### src/rtl/perf_count_ctrl.sv
// Performance counter controller: gates event strobes, serves snapshot reads
// over a valid/ready handshake, issues clears and tracks sticky wrap flags.
module perf_count_ctrl #(
   parameter int CNT_W = 20
) (
   input  logic             clk,
   input  logic             rst,
   input  logic             en,
   input  logic             inst_evt,
   input  logic             ma_evt,
   input  logic             mc_evt,
   input  logic [CNT_W-1:0] ic_count,
   input  logic [CNT_W-1:0] ma_count,
   input  logic [CNT_W-1:0] mc_count,
   output logic             ic_inc,
   output logic             ma_inc,
   output logic             mc_inc,
   output logic [2:0]       cnt_clr,
   input  logic             clr_all,
   input  logic             rd_req,
   input  logic [1:0]       rd_sel,
   input  logic             rd_clr,
   output logic             rd_valid,
   input  logic             rd_ready,
   output logic [CNT_W-1:0] rd_data,
   output logic             rd_ovf,
   output logic             rd_err,
   output logic [2:0]       ovf,
   output logic             busy
);

   typedef enum logic [1:0] {
      ST_IDLE,
      ST_SNAP,
      ST_PRESENT,
      ST_CLEAR
   } state_e;

   state_e           state_q,     state_d;
   logic [1:0]       sel_q,       sel_d;
   logic             clr_on_rd_q, clr_on_rd_d;
   logic [2:0]       cnt_clr_q,   cnt_clr_d;
   logic             rd_valid_q,  rd_valid_d;
   logic [CNT_W-1:0] rd_data_q,   rd_data_d;
   logic             rd_ovf_q,    rd_ovf_d;
   logic             rd_err_q,    rd_err_d;
   logic [2:0]       ovf_q,       ovf_d;

   logic [2:0]       evt_vec;
   logic [2:0]       inc_vec;
   logic [2:0]       wrap_vec;
   logic [2:0]       clr_active;
   logic [2:0]       sel_mask;
   logic [CNT_W-1:0] sel_count;
   logic             sel_ovf;

   // Counters being cleared this cycle must not also be incremented.
   assign clr_active = (state_q == ST_CLEAR) ? cnt_clr_q : 3'b000;
   assign evt_vec    = {mc_evt, ma_evt, inst_evt};
   assign inc_vec    = evt_vec & {3{en}} & ~clr_active;
   assign wrap_vec   = {&mc_count, &ma_count, &ic_count};
   assign sel_mask   = 3'b001 << sel_q;

   // Clear beats a wrap landing on the same edge.
   assign ovf_d = (ovf_q | (inc_vec & wrap_vec)) & ~clr_active;

   always_comb begin
      sel_count = '0;
      sel_ovf   = 1'b0;
      case (sel_q)
         2'd0: begin
            sel_count = ic_count;
            sel_ovf   = ovf_q[0];
         end
         2'd1: begin
            sel_count = ma_count;
            sel_ovf   = ovf_q[1];
         end
         2'd2: begin
            sel_count = mc_count;
            sel_ovf   = ovf_q[2];
         end
         default: begin
            sel_count = '0;
            sel_ovf   = 1'b0;
         end
      endcase
   end

   // NOTE: every output of this block gets a default first so no path can
   // leave a variable unassigned and infer a latch.
   always_comb begin
      state_d     = state_q;
      sel_d       = sel_q;
      clr_on_rd_d = clr_on_rd_q;
      cnt_clr_d   = 3'b000;
      rd_valid_d  = rd_valid_q;
      rd_data_d   = rd_data_q;
      rd_ovf_d    = rd_ovf_q;
      rd_err_d    = 1'b0;

      case (state_q)
         ST_IDLE: begin
            if (clr_all) begin
               state_d   = ST_CLEAR;
               cnt_clr_d = 3'b111;
            end else if (rd_req) begin
               if (rd_sel == 2'd3) begin
                  rd_err_d = 1'b1;
               end else begin
                  sel_d       = rd_sel;
                  clr_on_rd_d = rd_clr;
                  state_d     = ST_SNAP;
               end
            end
         end

         ST_SNAP: begin
            rd_data_d  = sel_count;
            rd_ovf_d   = sel_ovf;
            rd_valid_d = 1'b1;
            state_d    = ST_PRESENT;
         end

         ST_PRESENT: begin
            if (rd_ready) begin
               rd_valid_d = 1'b0;
               if (clr_on_rd_q) begin
                  state_d   = ST_CLEAR;
                  cnt_clr_d = sel_mask;
               end else begin
                  state_d = ST_IDLE;
               end
            end
         end

         ST_CLEAR: begin
            state_d = ST_IDLE;
         end

         default: begin
            state_d = ST_IDLE;
         end
      endcase
   end

   // NOTE: state registers use non-blocking assignments so every flop
   // samples its pre-edge inputs regardless of statement order.
   always_ff @(posedge clk) begin
      if (rst) begin
         state_q     <= ST_IDLE;
         sel_q       <= 2'd0;
         clr_on_rd_q <= 1'b0;
         cnt_clr_q   <= 3'b000;
         rd_valid_q  <= 1'b0;
         rd_data_q   <= '0;
         rd_ovf_q    <= 1'b0;
         rd_err_q    <= 1'b0;
         ovf_q       <= 3'b000;
      end else begin
         state_q     <= state_d;
         sel_q       <= sel_d;
         clr_on_rd_q <= clr_on_rd_d;
         cnt_clr_q   <= cnt_clr_d;
         rd_valid_q  <= rd_valid_d;
         rd_data_q   <= rd_data_d;
         rd_ovf_q    <= rd_ovf_d;
         rd_err_q    <= rd_err_d;
         ovf_q       <= ovf_d;
      end
   end

   assign ic_inc   = inc_vec[0];
   assign ma_inc   = inc_vec[1];
   assign mc_inc   = inc_vec[2];
   assign cnt_clr  = cnt_clr_q;
   assign rd_valid = rd_valid_q;
   assign rd_data  = rd_data_q;
   assign rd_ovf   = rd_ovf_q;
   assign rd_err   = rd_err_q;
   assign ovf      = ovf_q;
   assign busy     = (state_q != ST_IDLE);

endmodule

### config.mk
export PLATFORM = ihp-sg13g2
export DESIGN_NAME = perf_count_ctrl
export DESIGN_NICKNAME = d
export VERILOG_FILES = /design/src/rtl/perf_count_ctrl.sv
export SDC_FILE = /design/constraint.sdc
export NUM_CORES = 1
export LEC_CHECK = 0
export BUFFER_PORTS_ARGS = -buffer_cell sg13g2_buf_2
export CAP_MARGIN = 20
export CORE_MARGIN = 22
export CORE_UTILIZATION = 48
export DETAILED_ROUTE_END_ITERATION = 6
export PLACE_DENSITY = 0.81
export SLEW_MARGIN = 20
export SYNTH_ARGS = -nofsm -noshare
export SYNTH_HDL_FRONTEND = slang
export SYNTH_SLANG_ARGS = --single-unit
### constraint.sdc
create_clock -name clk -period 1 [get_ports clk]
set_input_delay 0.25 -clock clk [delete_from_list [all_inputs] [get_ports clk]]
set_output_delay 0.25 -clock clk [all_outputs]
set_load 0.1 [all_outputs]
==> metrics.yaml, run 1 <==
yosysMostFrequentCell: "dfrbpq_1"
cts_buffers: 9
synth_seq_cells: 34
utilization_pct: 74.2
viasPerCell: 5.67
port_buffers: 104
post-place-ws_ps: -22.4
power_frac_clock_pct: 18.3
final_hold_viol_count: 0
die_area_sq_um: 17000
synth_cell_types: 26
ant_nets: 0
cts_max_level: 3
outcome: "finished, violations left"
drt_pass1_iterations: 4
cts_buffer_depth: 2
cts_root_buf: "buf_4"
synth_top_area_share_pct: 46.4
end_kind: "primary output"
synth_compound_area_share_pct: 20.4
globalplace.congestion: 0.617
insertion_delay_ps: 230
nFillCells: 317
worstHoldPathType: "input port to register"
whs_ps: 196
final_max_slew_viol_count: 0
critPathRequiredTime_ps: 750
synthTopCellsByArea: "dfrbpq_1 (46%), mux2_1 (12%), a21oi_1 (7.1%)"
power_frac_comb_pct: 27.3
cts_tree: "built"
finalSetupViolCount: 8
clock-sinks: 34
ios: 105
antenna_cells: 0
drt_iter0_drc: 111
synth.top_cells.by_count: "dfrbpq_1 (34), a21oi_1 (28), o21ai_1 (26)"
place_hpwl_um: 8940
regArea_sq_um: 1670
finalWorstPathRequiredPeriod_ps: 1080
grt_pass1_vias: 2269
synth_mux_area_share_pct: 12.1
seq_power_share_pct: 54.3
avgSynthCellArea_sq_um: 17.3
timing_worst_setup_path_type: "register to primary output"
cp_max_fo: 5
synthCells: 207
p_per_area_nw_per_um2: 710
ys_seq_area_share_pct: 46.4
critical_path_arrival_ps: 830
critPathLaunchType: "register"
grt_pass1_wl_um: 15500
route.detailed.drc: 0
worstMarginPinSlew_ps: 227
drv_fanout: 0
die_w_um: 130
syn_area_sq_um: 3590
fp.dieH_um: 130
layout-drive-gt1-share_pct: 37.5
grt_usage_pct: 8.46
synthXorXnorAreaFrac_pct: 0
initial_core_util_pct: 50.2
period_share_pct: 108
violations: "setup timing"
swShare_pct: 28.3
drt-total-wl_um: 10800
maxSlewHeadroom_pct: 90.9
rr_worst_depth: 10
internal_power_mw: 2.70
antenna_found_initial: 0
taps: 0
multiInputGateArea_sq_um: 1710
row_count: 22
core_area_sq_um: 7150
nets: 456
cts-hold-fix-buffers: 0
synthFlopType: "dfrbpq_1"
path_clk_slew_ps: 40
via_count: 2205
yosys.area.top_type: "dfrbpq_1"
peakVddDrop_mv: 8.03
wl_per_cell_um: 27.6
power_switching_mw: 1.07
synth_comb_area_leader: "compound AO/OA/AOI/OAI gates"
fmax_mhz: 922
synth_warnings: 1
area_growth_pct: 47.7
p_leak_nw: 156
synthSimpleGateAreaFrac_pct: 14.7
grt_max_degree: 9
worstHoldPathCells: 2
skew_ps: 9.34
grt_setup_unrepaired: "yes"
grt-ovfl-total: 0
drv_cap: 0
setup_slack_ps: -84.7
==> path summary, 6_finish.rpt <==
check | from | to | slack (ps)
worst max-delay path | state_q[0]$_SDFFE_PP0P_ | ic_inc | -80
worst min register to register | ovf[0]$_SDFF_PP0_ | ovf[0]$_SDFF_PP0_ | 320
worst max register to register | state_q[0]$_SDFFE_PP0P_ | ovf[0]$_SDFF_PP0_ | -80
worst min-delay path | clr_all | rd_err$_SDFF_PP0_ | 200
==> state kept, by name, summed over array words and instances (netlist names) <==
| signal | flops |
|---|---|
| sel_q | 2 |
| cnt_clr | 3 |
| rd_data | 20 |
| rd_err | 1 |
| clr_on_rd_q | 1 |
| rd_valid | 1 |
| ovf | 3 |
| rd_ovf | 1 |
| state_q | 2 |
==> per-layer routing <==
metal	GRT usage [%]	routed length (um)
Metal3	14.1	5110
Metal2	20.4	5060
Metal5	0	86
Metal4	0.135	495
==> per-stage QoR <==
stage,power [mW],setup TNS [ps],cell area [sq um],cells
after floorplan,2.72,-62.8,3840,240
after global placement,3.03,0,4930,356
after detailed placement,3.04,-72.3,4930,356
after CTS,3.76,-165,5240,387
after global routing,3.90,-1060,5300,389
final,3.77,-385,5300,389
==> cells by family (layout without fill, tap and decap cells) <==
| logic type | Yosys count | in the layout |
|---|---|---|
| buf+inv | 20 | 169 |
| other cells | 1 | 34 |
| flops | 34 | 34 |
| simple gates | 52 | 52 |
| compound gates | 76 | 76 |
| mux | 24 | 24 |
==> placed cells by master, fill, tap and decap left out, drive strengths merged, types with 7 or more instances in the layout <==
cell,Yosys,final
a21oi,28,28
o21ai,26,26
dfrbpq,34,34
mux2,24,24
tiehi,1,34
nand3,7,7
inv,4,10
nand4,14,14
nand2,8,8
a22oi,21,21
buf,16,159
==> area by class of cell <==
class	count	area share [%]
Multi-Input combinational cell	152	32.3
Sequential cell	34	31.6
Timing Repair Buffer	149	27.9
Tie cell	34	4.65
Clock buffer	10	2.60
Clock inverter	6	0.616
Inverter	4	0.411
==> power groups by stage <==
stage                     sequential, mW  combinational [mW]  clock (mW)
final                               2.05                1.03       0.690
after global routing                2.05                1.08       0.772
after CTS                           2.05                1.01       0.709
after detailed placement            2.07               0.976           0
after global placement              2.06               0.964           0
after floorplan                     2.41               0.311           0
==> worst max-delay path: stages, from the launching register on <==
cell	delay, ps
dfrbpq_2	210
nand3_1	150
and3_2	150
buf_16	90
==> timing repair <==
item                       CTS  global route
pin swaps                    7             6
setup endpoints to repair    7            14
setup buffers               15             3
gates resized for setup      6             9
Note: power is estimated with default switching activity, not from simulation.
==> inputs of run 2 (changes only) <==
Settings changed: CORE_UTILIZATION 48 to 50, PLACE_DENSITY 0.81 to 0.84.
Clock period 1 ns to 1.35 ns, I/O delays scaled along.
==> run 2 against run 1 <==
The run now ends clean. Critical endpoint is now busy. Sequential power is 26% lower. Largest cell class unchanged. Count of clock-buffer cells in the layout is 1 lower. Sequential share of layout area is 2.3 points higher.
==> metrics.yaml, run 2 (synthesis results as in run 1) <==
die_area_sq_um: 16600
clock-sinks: 34
taps: 0
crit_start: "state_q[0]$_SDFFE_PP0P_"
rr_worst_depth: 5
path_clk_slew_ps: 40
drt_iter0_drc: 104
maxSlewHeadroom_pct: 90.5
insertion_delay_ps: 220
layout-drive-gt1-share_pct: 32.2
period_share_pct: 93.8
nets: 434
place_hpwl_um: 8950
outcome: "finished clean"
setup_slack_ps: 83.5
worstHoldPathCells: 2
utilization_pct: 69.9
final_common_cell: "buf_2"
grt_setup_unrepaired: "no"
cp_max_fo: 6
initial_core_util_pct: 51.1
end_kind: "primary output"
dpl.cell_count: 351
grt_usage_pct: 8.52
area_growth_pct: 36.8
largest_reg_flops: 20
drt-total-wl_um: 10300
ios: 105
worstHoldPathType: "input port to register"
grt_pass1_vias: 2150
peakVddDrop_mv: 3.26
drt_pass1_iterations: 4
p_per_area_nw_per_um2: 551
timing_worst_setup_path_type: "register to primary output"
cts_root_buf: "buf_4"
cts_tree: "built"
cts_buffer_depth: 2
p_leak_nw: 152
finalWorstPathRequiredPeriod_ps: 1270
grt_pass1_wl_um: 14700
cts_max_level: 3
cts_buffers: 9
route.detailed.drc: 0
drv_fanout: 0
post-place-ws_ps: 237
cts_resized: 0
via_count: 2097
instances_no_fill: 366
final_cell_mix: "buf_2 (104), dfrbpq_1 (34), tiehi (34)"
cts-hold-fix-buffers: 0
globalplace.congestion: 0.572
port_buffers: 104
wl_metal4_um: 448
worstMarginPinSlew_ps: 238
viasPerCell: 5.73
hold_path_end: "rd_valid$_SDFFE_PP0P_"
worstReg2RegEnd: "rd_data[6]$_SDFFE_PP0P_"
die_w_um: 129
final.setup.tns_ps: 0
drv_cap: 0
finalSetupViolCount: 0
antenna_cells: 0
antenna_found_initial: 0
skew_ps: 3.42
post-cts-setup-buffers: 0
fmax_mhz: 790
wl_per_cell_um: 28.2
hold_start: "rst"
wl_metal2_um: 5510
wl_metal3_um: 4360
grt-ovfl-total: 0
final_max_slew_viol_count: 0
final_hold_viol_count: 0
core_area_sq_um: 7030
reg2reg_slack_ps: 290
critical_path_arrival_ps: 930
fp.dieH_um: 129
r2r-start: "state_q[0]$_SDFFE_PP0P_"
critPathRequiredTime_ps: 1010
grt_max_degree: 9
ant_nets: 0
row_count: 22
critPathLaunchType: "register"
## run 2: cell count changes in the layout (fill, tap and decap cells not counted), sizes merged
cell / before / now
buf: 159 / 136
## run 2: critical path, stage by stage, from the launching register on
cell	delay (ps)
dfrbpq_1	210
buf_1	160
or2_2	120
buf_2	210
## run 2: where the power goes
group / total, mW / internal, mW / switching, mW
sequential: 1.51 / 1.48 / 0.0356
clock: 0.501 / 0.257 / 0.244
combinational: 0.690 / 0.195 / 0.495
## run 2: worst max path at each step
stage                     cells after the start                 to  slack, ps
after floorplan                               4  ovf[0]$_SDFF_PP0_          9
after global placement                        3             ic_inc        240
after detailed placement                      3             ic_inc        240
after CTS                                     3               busy         80
after global routing                          3               busy         30
final                                         3               busy         80
## run 2: through the flow
step	power (mW)	hold slack (ps)	cell area [sq um]
2_1_floorplan	2.01	300	3830
3_3_place_gp	2.20	310	4740
3_5_place_dp	2.21	310	4740
4_1_cts	2.72	269	4910
5_1_grt	2.80	263	4910
6_report	2.70	271	4910
## run 2: cell type report
type,instances,area [sq um]
repair buffers,127,1110
fillers,381,2120
tie cells,34,247
flip-flops and latches,34,1670
multi-input cells,152,1700
clock inverters,6,32.7
inverters,4,21.8
clock buffers,9,131
## run 2: metal layers
metal,GRT usage [%],vias up,share of wire (%)
Metal5,0,-,0
Metal4,0.558,2,4.3
Metal3,12.5,68,42
Metal2,22.4,935,53
Metal1,-,1092,-
